[config.mk]
export PLATFORM = asap7
export DESIGN_NAME = rf_param
export DESIGN_NICKNAME = d
export VERILOG_FILES = /design/src/rtl/rf_param.sv
export SDC_FILE = /design/constraint.sdc
export NUM_CORES = 1
export LEC_CHECK = 0
export BUFFER_PORTS_ARGS = -buffer_cell BUFx2_ASAP7_75t_R
export CAP_MARGIN = 0
export CORE_UTILIZATION = 35
export CORNER = TC
export DETAILED_ROUTE_END_ITERATION = 6
export PLACE_DENSITY = 0.61
export SLEW_MARGIN = 20
export SYNTH_ARGS = -nofsm -noshare
export SYNTH_HDL_FRONTEND = slang
export SYNTH_SLANG_ARGS = --single-unit
[constraint.sdc]
# times in ps, capacitances in fF
create_clock -name clk -period 470 [get_ports clk]
set_input_delay 23.5 -clock clk [delete_from_list [all_inputs] [get_ports clk]]
set_output_delay 23.5 -clock clk [all_outputs]
set_load 1 [all_outputs]
[src/rtl/rf_param.sv]
// ---------------------------------------------------------------------------
// rf_param - parametrised register file with two write ports and a
// per-register load-pending scoreboard.
//
// Decode reads operands and issues loads; writeback returns ALU results on
// port A and load data on port B.  A pending bit per register lets decode
// stall on outstanding loads.
//
// Ports:
//   clk, rst_n              clock (rising edge), async active-low reset
//   rd_addr / rd_data       NREAD combinational read ports, packed by port
//   rd_pending              per read port: addressed register awaits a load
//   wa_en/wa_addr/wa_data   write port A (ALU writeback)
//   wb_en/wb_addr/wb_data   write port B (load return, clears pending)
//   issue_en/issue_addr     mark a register pending for a new load
//   issue_stall             issue refused, target still pending
//   hazard_err              sticky: port A wrote a register awaiting a load
// ---------------------------------------------------------------------------
module rf_param #(
   parameter int unsigned  WIDTH    = 16,
   parameter int unsigned  DEPTH    = 8,
   parameter int unsigned  NREAD    = 2,
   parameter bit           ZERO_REG = 1'b0,
   parameter bit           BYPASS   = 1'b1,
   localparam int unsigned AW       = $clog2(DEPTH)
) (
   input  logic                   clk,
   input  logic                   rst_n,
   input  logic [NREAD*AW-1:0]    rd_addr,
   output logic [NREAD*WIDTH-1:0] rd_data,
   output logic [NREAD-1:0]       rd_pending,
   input  logic                   wa_en,
   input  logic [AW-1:0]          wa_addr,
   input  logic [WIDTH-1:0]       wa_data,
   input  logic                   wb_en,
   input  logic [AW-1:0]          wb_addr,
   input  logic [WIDTH-1:0]       wb_data,
   input  logic                   issue_en,
   input  logic [AW-1:0]          issue_addr,
   output logic                   issue_stall,
   output logic                   hazard_err
);

   logic [WIDTH-1:0] regs_q [DEPTH];
   logic [WIDTH-1:0] regs_d [DEPTH];
   logic [DEPTH-1:0] pending_q;
   logic [DEPTH-1:0] pending_d;
   logic             hazard_q;
   logic             hazard_d;

   logic             wb_hits_issue_s;
   logic             wb_hits_wa_s;
   logic             issue_stall_s;
   logic             issue_set_s;
   logic [AW-1:0]    ra_s [NREAD];

   // Issue qualification: a load returning to the same register this cycle
   // frees it, so the new issue may take ownership without stalling.
   always_comb begin
      wb_hits_issue_s = wb_en && (wb_addr == issue_addr);
      wb_hits_wa_s    = wb_en && (wb_addr == wa_addr);
      issue_stall_s   = issue_en && pending_q[issue_addr] && !wb_hits_issue_s;
      // An issue to the hard-wired zero register is accepted but tracks nothing.
      issue_set_s     = issue_en && !issue_stall_s &&
                        !(ZERO_REG && (issue_addr == {AW{1'b0}}));
   end

   // Next-state for storage, scoreboard and sticky hazard flag.
   always_comb begin
      regs_d    = regs_q;
      pending_d = pending_q;
      for (int unsigned r = 0; r < DEPTH; r++) begin
         if (ZERO_REG && (r == 32'd0)) begin
            regs_d[r]    = {WIDTH{1'b0}};
            pending_d[r] = 1'b0;
         end else begin
            // Port B has priority over port A on an address collision.
            if (wb_en && (wb_addr == AW'(r))) begin
               regs_d[r] = wb_data;
            end else if (wa_en && (wa_addr == AW'(r))) begin
               regs_d[r] = wa_data;
            end else begin
               regs_d[r] = regs_q[r];
            end
            // A new issue wins over a same-cycle clear: the new load owns it.
            if (issue_set_s && (issue_addr == AW'(r))) begin
               pending_d[r] = 1'b1;
            end else if (wb_en && (wb_addr == AW'(r))) begin
               pending_d[r] = 1'b0;
            end else begin
               pending_d[r] = pending_q[r];
            end
         end
      end
      if (wa_en && pending_q[wa_addr] && !wb_hits_wa_s) begin
         hazard_d = 1'b1;
      end else begin
         hazard_d = hazard_q;
      end
   end

   // State registers with asynchronous clear.
   always_ff @(posedge clk or negedge rst_n) begin
      if (!rst_n) begin
         for (int unsigned r = 0; r < DEPTH; r++) begin
            regs_q[r] <= {WIDTH{1'b0}};
         end
         pending_q <= {DEPTH{1'b0}};
         hazard_q  <= 1'b0;
      end else begin
         regs_q    <= regs_d;
         pending_q <= pending_d;
         hazard_q  <= hazard_d;
      end
   end

   // Unpack the read address bus into one address per port.
   always_comb begin
      for (int unsigned i = 0; i < NREAD; i++) begin
         ra_s[i] = rd_addr[i*AW +: AW];
      end
   end

   // Combinational read ports with optional write-through forwarding.
   always_comb begin
      rd_data    = {(NREAD*WIDTH){1'b0}};
      rd_pending = {NREAD{1'b0}};
      for (int unsigned i = 0; i < NREAD; i++) begin
         // Reset gating keeps bypassed write data off the outputs during reset.
         if (!rst_n) begin
            rd_data[i*WIDTH +: WIDTH] = {WIDTH{1'b0}};
            rd_pending[i]             = 1'b0;
         end else if (ZERO_REG && (ra_s[i] == {AW{1'b0}})) begin
            rd_data[i*WIDTH +: WIDTH] = {WIDTH{1'b0}};
            rd_pending[i]             = 1'b0;
         end else if (BYPASS && wb_en && (wb_addr == ra_s[i])) begin
            // Returning load data is visible now and the register is no
            // longer waiting for it.
            rd_data[i*WIDTH +: WIDTH] = wb_data;
            rd_pending[i]             = 1'b0;
         end else if (BYPASS && wa_en && (wa_addr == ra_s[i])) begin
            rd_data[i*WIDTH +: WIDTH] = wa_data;
            rd_pending[i]             = pending_q[ra_s[i]];
         end else begin
            rd_data[i*WIDTH +: WIDTH] = regs_q[ra_s[i]];
            rd_pending[i]             = pending_q[ra_s[i]];
         end
      end
   end

   // Stall is forced low in reset so decode never sees a stale refusal.
   always_comb begin
      issue_stall = rst_n && issue_stall_s;
      hazard_err  = hazard_q;
   end

endmodule

Yosys cells after proc, flatten, opt, wreduce, memory -nomap -nowiden:

Cells that the tools add are included.

* bitwise operators: 2
* reductions and logical operators: 58
* eq/ne operators: 27
* magnitude comparators: 6
* muxes and demuxes: 56

Operator list (number)
* two-way mux 16 bit: 26
* binary-select mux 16 bit (select 3 bit): 2
* == test 3 bit (second input constant): 12
* logical AND 1 bit: 36
* nonzero test 2 bit: 16
* two-way mux 1 bit: 24
* == test 3 x 2 -> 1 bit (second input constant): 6
* == test 3 bit: 6
* < comparator 3 x 4 -> 1 bit (second input constant): 4
* binary-select mux 1 bit (select 3 bit): 4
* == test 3 x 1 -> 1 bit (second input constant): 3
* logical NOT 3 bit: 3
* >= comparator 4 bit (second input constant): 2
* inverter 3 -> 4 bit: 2
* logical NOT 1 bit: 3

* input bits: 52
* flip-flop bits (word level): 137
* output and inout port bits: 36
* word-level logic and storage cells: 166

Longest topological paths before layout:

Gate-level depths: netlist of run 1.

* depth after elaboration: 8
* mapped depth: 8

Least setup slack after synthesis of run 1:

OpenSTA, ideal clock, no wires.

* path type: input port to output port
* from: input port rd_addr[2]
* to: output port rd_data[0]
* arrival: 219.5 ps
* setup slack: 227.0 ps
* stages: 7
* path buffers: 2
* cells stage by stage: BUFx3 XNOR2x1 AND4x2 BUFx6f AOI221x1 AO221x1 OA211x2

* longest elaborated chain between the ends: 7
* elaborated cells on any way between the ends: 11
* classes of those cells: eq/ne (2); mux (6); bitwise (1); reduce/logical (2)

RTL lines
* start: declaration: RTL line 29 `input logic [NREAD*AW-1:0] rd_addr,`
* inverter 3 -> 4 bit (not written as such): RTL line 145 `rd_data[i*WIDTH +: WIDTH] = regs_q[ra_s[i]];`
* binary-select mux 16 bit (select 3 bit): RTL line 145
* two-way mux 16 bit (not written as such) (2 in series): RTL line 145
* two-way mux 16 bit: RTL line 141 `end else if (BYPASS && wa_en && (wa_addr == ra_s[i])) begin`
* two-way mux 16 bit *: RTL line 136 `end else if (BYPASS && wb_en && (wb_addr == ra_s[i])) begin`
* two-way mux 16 bit *: RTL line 130 `if (!rst_n) begin`
* end: declaration: RTL line 30 `output logic [NREAD*WIDTH-1:0] rd_data,`

Every way passes the cells marked *; elsewhere a longest branch is shown, timed or not. The select of a mux whose other input is x is not followed.

Worst setup path after layout of run 1:

* from: input port wa_addr[1]
* to: output port rd_data[21]

* longest elaborated chain between the ends: 5

RTL lines
* start: declaration: RTL line 33 `input logic [AW-1:0] wa_addr,`
* == test 3 bit: RTL line 141
* logical AND 1 bit: RTL line 141
* two-way mux 16 bit: RTL line 141
* two-way mux 16 bit: RTL line 136
* two-way mux 16 bit: RTL line 130

Every way passes these cells.

==> impl_metrics.csv, run 1 <==
group,metric,value,unit
floorplanning,dieHeight,23.9,um
floorplanning,io-pin-count,88,
power_and_ir_drop,power_density,8000,nW/um2
setup_path,path_cells,"BUFx2, XNOR2x1, AND4x1, BUFx3, AO221x1, OA211x2, BUFx2",
drt,drtAntennaViolNets,0,
floorplanning,die_width,23.9,um
cts,clock-sinks,137,
setup_path,path_class,"primary input to output pin",
layout,insertedDiodeCount,0,
synth,synth.ff_latch_count,137,
placed_design,finalWeightedCongestion,0.600,
floorplanning,core,471,um2
timing,fin_setup_tns,0,ps
floorplanning,die_area,569,um2
cts,clk_latency,79,ps
power_and_ir_drop,combinationalPowerShare,35.5,%
cts,root_buffer,"BUFx8",
drt,vias,14800,
synth,synth_top_cell_by_area,"DFFASRHQNx1",
power_and_ir_drop,p_clk_share,31.5,%
global_routing,grt_pass1_vias,12500,
power_and_ir_drop,switchingPower,0.000482,W
timing,fin_crit,376,ps
timing,fmax,2660,MHz
timing,period_share,80.0,%
setup_path,start_kind,"primary input",
layout,area.growth.synth_to_final,11.7,%
global_routing,grt_max_degree,61,
drt,drt_iter0_markers,656,
setup_path,worstPathArrival,352,ps
run,max_cap_violations,0,
setup_path,slowest_delay,100,ps
global_routing,overflow,0,
layout,nFillCells,2310,
synth,yosysWarnings,1,
synth,netlist_instances,1306,
power_and_ir_drop,vdd.ir_drop.worst,0.00540,V
synth,ys_types,33,
cts,max-clock-path-buffers,2,
power_and_ir_drop,p_int,0.00101,W
cts,ctsResizeCount,0,
global_routing,grt_first_pass_wirelength,7920,um
placed_design,place.port_buffers,87,
timing,clock_skew,5.01,ps
timing,slew_violations,0,
drt,viasPerCell,8.89,
synth,synth_top_cells_by_area,"DFFASRHQNx1, OA211x2, OA21x2, AO221x1, NOR2x1",
min_path,hold_path_class,"primary input to flip-flop",
timing,finalSetupViolCount,0,
power_and_ir_drop,power.leakage,128,nW
setup_path,required,447,ps
power_and_ir_drop,seqPwrFrac,33.0,%
synth,synth.avg_cell_area,0.128,um2
setup_path,critPathMostFrequentCell,"BUFx2",
placed_design,dpl.hpwl,3540,um
drt,remaining_drc_errors,0,
floorplanning,start_util,35.5,%
cts,clkTransAtPathRegs,13,ps
layout,layout-drive-gt1-share,40.6,%
power_and_ir_drop,power,0.00149,W
timing,finalHoldViolCount,0,
drt,wl_per_cell,3.35,um
synth,netlist_area,167,um2
power_and_ir_drop,sw_frac_of_total,32.3,%
cts,h-tree-depth,4,
drt,finalWirelength,5590,um
floorplanning,rows,80,
cts,cts_buffers,17,
timing,worst_pin_slew,244,ps
drt,dr.pass1.iters,6,
setup_path,slowest_stage,"AND4x1",
cts,cts_tree,"done",
setup_path,cp_max_fo,17,
timing,slew_headroom,23.9,%
outcome,status,"finished clean",
synth,synth.yosys.seq_area_share,31.1,%
setup_path,end_kind,"output pin",
global_routing,groute.usage.overall,11.6,%
timing,rsz0062_at_grt,"no",
layout,layout.nets,1548,
synth,synth_top_area_share,31.1,%
[flip-flops by register name, summed over array words and instances, names as in the netlist]
signal	flops
regs_q	128
pending_q	8
hazard_err	1
[worst max-delay path, delay by kind of cell]
kind / cells / cell delay, ps
XOR/XNOR: 1 / 33
buffers and inverters: 3 / 118
AND/OR/NAND/NOR: 1 / 100
AO/OA/AOI/OAI: 2 / 63
[layout by cell type (no fill, tap or decap), types with 89 or more instances in the layout]
cell type    count
DFFASRHQNx1    137
TIEHIx1        137
OA21x2         136
NOR2x1         134
BUFx2          133
AND2x2         128
OA211x2        121
OR3x1          106
NAND2x1         99
AO221x1         89
[power groups by stage]
stage | Clock (W) | Combinational (W) | Sequential, W
5_1_grt | 0.000483 | 0.000551 | 0.000498
4_1_cts | 0.000472 | 0.000525 | 0.000492
6_report | 0.000471 | 0.000530 | 0.000493
2_1_floorplan | 0 | 0.000443 | 0.000484
3_3_place_gp | 0 | 0.000510 | 0.000497
3_5_place_dp | 0 | 0.000513 | 0.000497
[through the flow]
step	hold slack (ps)	cell area, um2	std cells	utilization, %	worst slack (ps)
2_1_floorplan	2.34	173	1442	-	227
3_3_place_gp	48.0	176	1589	37.3	107
3_5_place_dp	49.0	176	1589	37.3	106
4_1_cts	0.0542	187	1669	39.6	106
5_1_grt	0.848	187	1669	39.6	91.7
6_report	2.60	187	1669	39.6	94.0
[layer usage]
| metal | wire (um) | vias to the layer above | track usage, % |
|---|---|---|---|
| M1 | - | 4932 | - |
| M2 | 1980 | 8244 | 28.9 |
| M3 | 2540 | 1540 | 21.8 |
| M4 | 921 | 117 | 4.08 |
| M5 | 140 | 0 | 2.11 |
| M6 | 0 | 0 | 0 |
| M7 | 0 | - | 0 |
[layout make-up]
| class | count | area (um2) | area share, % |
|---|---|---|---|
| clock inverters | 8 | 0.671 | 0.359 |
| clock buffers | 24 | 6.55 | 3.51 |
| flip-flops and latches | 137 | 51.9 | 27.8 |
| inverters | 67 | 2.97 | 1.59 |
| repair buffers | 172 | 13.3 | 7.10 |
| well taps | 160 | 4.67 | 2.50 |
| tie cells | 137 | 5.99 | 3.21 |
| multi-input cells | 964 | 101 | 53.9 |
[logic make-up after synthesis]
family	Yosys count	share of synthesized area, %
other	1	0.0262
DFF	137	31.1
and+or+nand+nor	504	26.8
xor gates and xnor gates	18	1.78
AOI/OAI and AO/OA	442	31.7
buffers and inverters	204	8.68
[synthesized netlist by cell type, drive strengths merged]
cell and count:
AND5 1, OR4 8, AO221 89, BUF 137
OAI22 3, OA211 121, DFFASRHQN 137, XOR2 8
AND4 11, AOI221 25, XNOR2 10, OA21 136
NAND2 99, TIEHI 1, AOI211 2, INV 67
NOR3 1, AOI21 1, NAND3 3, NOR2 134
OR3 106, AND2 128, OR2 3, AND3 10
AO32 9, AO21 56
[path summary, 6_finish.rpt]
kind / slack, ps / startpoint / endpoint / depth (start not counted)
worst min-delay path: 3 / wb_data[2] / regs_q[18] / 3
worst max register to register: 201 / pending_q[7] / pending_q[6] / 6
worst min register to register: 72 / hazard_err / hazard_err / 2
max in group asynchronous: 381 / rst_n / regs_q[46] / 3
worst max-delay path: 94 / wa_addr[1] / rd_data[21] / 7
min in group asynchronous: 4 / rst_n / pending_q[2] / 3
[timing repair]
item	CTS	global route
setup buffers	0	0
hold buffers	48	0
hold endpoints to repair	169	0
Power figures use the tool's default switching activity.
==> run 2: changes to the inputs <==
- clock period: 470 -> 355 ps (I/O delays scaled with it)
==> run 2 against run 1 <==
Setup slack got worse by 89 ps. Global-route usage increased by 0.20 points. Via count increased by 1.4%. Clock skew decreased by 0.30 ps. Highest routed layer is now M6. Sequential cell count unchanged. Largest cell class unchanged.
==> impl_metrics.csv, run 2 (synthesis results as in run 1) <==
group,metric,value,unit
setup_path,r2r_start,"pending_q[5]",
cts,cts_tree,"done",
layout,final_cells,1722,
global_routing,groute.usage.overall,11.8,%
placed_design,postPlaceCellArea,180,um2
floorplanning,dieHeight,23.9,um
layout,final_area,193,um2
layout,layout-drive-gt1-share,42.6,%
drt,drtAntennaViolNets,0,
setup_path,cp_max_fo,65,
timing,clock_skew,4.71,ps
timing,slew_violations,0,
timing,fin_crit,350,ps
placed_design,placed_cells,1619,
cts,cts_buffers,17,
drt,dr.pass1.iters,5,
power_and_ir_drop,power.leakage,139,nW
setup_path,slowest_delay,68,ps
placed_design,dpl.hpwl,3660,um
global_routing,grt_first_pass_wirelength,8050,um
power_and_ir_drop,power_density,10300,nW/um2
drt,finalWirelength,5700,um
floorplanning,die_area,569,um2
power_and_ir_drop,power,0.00199,W
setup_path,path_class,"primary input to output pin",
timing,worst_pin_slew,174,ps
floorplanning,io-pin-count,88,
timing,rsz0062_at_grt,"no",
timing,slew_headroom,45.7,%
layout,insertedDiodeCount,0,
cts,h-tree-depth,4,
timing,fin_setup_tns,0,ps
global_routing,grt_max_degree,110,
layout,layout.cells.most_common,"BUFx2",
setup_path,required,337,ps
setup_path,slowest_stage,"OA211x2",
setup_path,path_cells,"BUFx3, BUFx24, OA211x2, OR3x1, AO221x1, OA211x2, BUFx2",
min_path,min-delay-start,"wa_en",
timing,period_share,98.6,%
drt,vias,15000,
layout,layout_common_cells,"BUFx2, DFFASRHQNx1, TIEHIx1",
run,max_cap_violations,0,
floorplanning,rows,80,
min_path,hold_path_class,"primary input to flip-flop",
setup_path,start_kind,"primary input",
layout,layout.nets,1603,
cts,clkTransAtPathRegs,13,ps
floorplanning,start_util,35.5,%
setup_path,cp.buffers_inverters,3,
cts,max-clock-path-buffers,2,
cts,clk_latency,79,ps
cts,root_buffer,"BUFx8",
setup_path,end_kind,"output pin",
power_and_ir_drop,vdd.ir_drop.worst,0.00563,V
drt,drt_iter0_markers,480,
outcome,status,"finished clean",
timing,finalSetupViolCount,0,
layout,regMostFlops,"regs_q",
floorplanning,core,471,um2
floorplanning,die_width,23.9,um
timing,fmax,2860,MHz
drt,remaining_drc_errors,0,
global_routing,grt_pass1_vias,12700,
layout,largest_register_ffs,128,
cts,clock-sinks,137,
setup_path,cp-startpoint,"rd_addr[1]",
setup_path,critical_path.top_delay_family,"compound AO/OA/AOI/OAI gates",
placed_design,place.port_buffers,87,
drt,viasPerCell,8.74,
layout,area.growth.synth_to_final,15.2,%
placed_design,finalWeightedCongestion,0.603,
drt,wl_per_cell,3.31,um
setup_path,critPathMostFrequentCell,"OA211x2",
timing,finalHoldViolCount,0,
setup_path,worstPathArrival,332,ps
global_routing,overflow,0,
==> run 2: worst paths after layout <==
check / end / slack [ps] / depth (start not counted)
setup / recovery: rd_data[14] / 5 / 7
hold / removal: hazard_err / 6 / 4
setup reg to reg: pending_q[7] / 90 / 6
hold reg to reg: hazard_err / 76 / 2
max in group asynchronous: regs_q[120] / 289 / 3
min in group asynchronous: regs_q[0] / 10 / 3
==> run 2: final cells by class <==
cell class	instances	area, um2
Tie cell	137	5.99
Timing Repair Buffer	227	19.4
Clock inverter	8	0.729
Inverter	67	2.97
Sequential cell	137	51.9
Tap cell	160	4.67
Fill cell	2312	279
Clock buffer	22	6.27
Multi-Input combinational cell	964	101
==> run 2: worst min-delay path: cells and delay by family <==
kind,cells,cell delay [ps]
simple gates,2,40
buf+inv,2,40
==> run 2: per-stage QoR <==
stage / setup WS, ps / util (%) / hold WS [ps]
6_report: 4.96 / 40.9 / 5.91
5_1_grt: 0.983 / 40.9 / 3.62
4_1_cts: 6.88 / 40.9 / 0.280
3_5_place_dp: 27.4 / 38.2 / 41.0
3_3_place_gp: 29.0 / 38.2 / 41.4
2_1_floorplan: 121 / - / -3.41
==> run 2: where the power goes <==
group / internal [W] / switching [W]
combinational: 0.000413 / 0.000306
sequential: 0.000544 / 0.000113
clock: 0.000383 / 0.000231
==> run 2: routing by layer <==
| metal | vias to the layer above | wire length [um] | global-route usage [%] |
|---|---|---|---|
| M1 | 5041 | - | - |
| M2 | 8445 | 1970 | 28.6 |
| M3 | 1455 | 2720 | 23.3 |
| M4 | 103 | 893 | 3.78 |
| M5 | 2 | 111 | 1.93 |
| M6 | 0 | 4 | 0 |
| M7 | - | 0 | 0 |
==> run 2: timing repair <==
item / 4_1_cts / 5_1_grt
endpoints found under the hold margin: 160 / 0
resized for setup: 0 / 2
hold buffers: 73 / 0
endpoints found under the setup margin: 0 / 5
setup buffers: 0 / 0
==> run 3: changes to the inputs <==
- PLACE_DENSITY: 0.61 -> 0.5
==> run 3 against run 2 <==
Non-clock buffer count grew 7. Critical path type is now flip-flop to output pin. Fmax grew 0.29%. Clock skew grew 0.95 ps. Clock power is essentially flat. Critical endpoint is now rd_data[2]. Critical path depth shrank 1. Combinational power grew 1%. Core utilization is essentially flat.
==> impl_metrics.csv, run 3 (synthesis results as in run 1) <==
group,metric,value,unit
layout,layout.cells.most_common,"BUFx2",
layout,layout.nets,1610,
timing,clock_skew,5.66,ps
timing,fin_crit,349,ps
floorplanning,die_width,23.9,um
setup_path,reg2reg_slack,91,ps
global_routing,grt_first_pass_wirelength,8580,um
floorplanning,dieHeight,23.9,um
floorplanning,die_area,569,um2
outcome,status,"finished clean",
run,max_cap_violations,0,
drt,finalWirelength,6130,um
floorplanning,start_util,35.5,%
drt,wl_m4,690,um
layout,fin_util,40.9,%
drt,wl_per_cell,3.55,um
floorplanning,rows,80,
global_routing,overflow,0,
setup_path,end_kind,"output pin",
global_routing,grt_pass1_vias,12800,
drt,top_layer_used,"M5",
setup_path,rr_endpoint,"pending_q[7]",
timing,setup_slack,5.99,ps
timing,finalSetupViolCount,0,
floorplanning,io-pin-count,88,
setup_path,worstPathArrival,331,ps
cts,clk_latency,82,ps
layout,area.growth.synth_to_final,15.2,%
setup_path,r2r_start,"pending_q[6]",
timing,slew_violations,0,
setup_path,required,337,ps
timing,fin_setup_tns,0,ps
cts,cts_tree,"done",
cts,root_buffer,"BUFx8",
global_routing,grt_max_degree,64,
global_routing,groute.usage.overall,12.9,%
timing,rsz0062_at_grt,"no",
cts,cts_buffers,17,
timing,worst_pin_slew,187,ps
drt,dr.pass1.iters,5,
power_and_ir_drop,power_density,10300,nW/um2
cts,h-tree-depth,4,
placed_design,finalWeightedCongestion,0.590,
placed_design,dpl.hpwl,3960,um
timing,fmax,2870,MHz
cts,max-clock-path-buffers,2,
timing,slew_headroom,41.6,%
placed_design,place.port_buffers,87,
setup_path,start_kind,"flip-flop",
min_path,hold-path-cell-count,5,
layout,layout_common_cells,"BUFx2, DFFASRHQNx1, TIEHIx1",
drt,remaining_drc_errors,0,
drt,wl_m3,3030,um
timing,period_share,98.3,%
layout,largest_register_ffs,128,
power_and_ir_drop,vdd.ir_drop.worst,0.00601,V
cts,clock-sinks,137,
drt,drtAntennaViolNets,0,
timing,finalHoldViolCount,0,
cts,clkTransAtPathRegs,13,ps
drt,viasPerCell,8.73,
floorplanning,core,471,um2
drt,drt_iter0_markers,591,
power_and_ir_drop,power.leakage,138,nW
min_path,hold_path_class,"primary input to flip-flop",
layout,regMostFlops,"regs_q",
layout,layout-drive-gt1-share,42.8,%
timing,hold_slack,3.93,ps
layout,insertedDiodeCount,0,
placed_design,dp_slack,44.6,ps
min_path,min_to,"pending_q[5]",
setup_path,path_class,"flip-flop to output pin",
min_path,min-delay-start,"issue_addr[1]",
drt,vias,15100,
setup_path,cp_max_fo,3,
drt,wl_m2,2330,um
setup_path,worstRegToRegCells,6,
run 3: cell types whose count changed in the layout (fill, tap and decap cells not counted), sizes merged:
cell	previous run	this run
BUF	249	258
INV	75	72
run 3: timing repair:
action,4_1_cts,5_1_grt
hold buffers,71,0
setup endpoints to repair,0,3
setup buffers,0,3
resized for setup,0,1
endpoints found under the hold margin,149,0
run 3: final cells by class:
class	instances	area, um2
clock buffer	24	6.49
fill	2553	279
clock inverter	5	0.423
multi-input combinational	964	101
tap	160	4.67
inverter	67	2.97
timing repair buffer	234	19.5
sequential	137	51.9
tie	137	5.99
run 3: layer usage:
metal	track usage, %	vias to the layer above
M7	0	-
M6	0	0
M5	1.72	0
M4	3.73	67
M3	26.4	1152
M2	30.8	8811
M1	-	5052
run 3: per-stage QoR:
step,power [W],instances,cell area [um2]
6_report,0.00199,1728,193
5_1_grt,0.00205,1728,193
4_1_cts,0.00199,1725,192
3_5_place_dp,0.00136,1625,180
3_3_place_gp,0.00135,1625,180
2_1_floorplan,0.00123,1442,173
run 3: how the worst max path moves through the flow:
stage,from,to
2_1_floorplan,pending_q[7],pending_q[7]
3_5_place_dp,wa_addr[1],rd_data[4]
4_1_cts,regs_q[30],rd_data[14]
3_3_place_gp,wa_addr[1],rd_data[4]
6_report,regs_q[18],rd_data[2]
5_1_grt,regs_q[19],rd_data[3]
run 3: worst max-delay path: stages, from the launching register on:
cell and delay, ps:
DFFASRHQNx1 72, NAND2x1 13, OA211x2 40, OR3x1 30, AO221x1 29, OA211x2 41
BUFx2 24
run 3: where the power goes:
part / switching, W / internal, W
combinational: 0.000311 / 0.000415
sequential: 0.000112 / 0.000544
clock: 0.000222 / 0.000387
total: 0.000646 / 0.00135
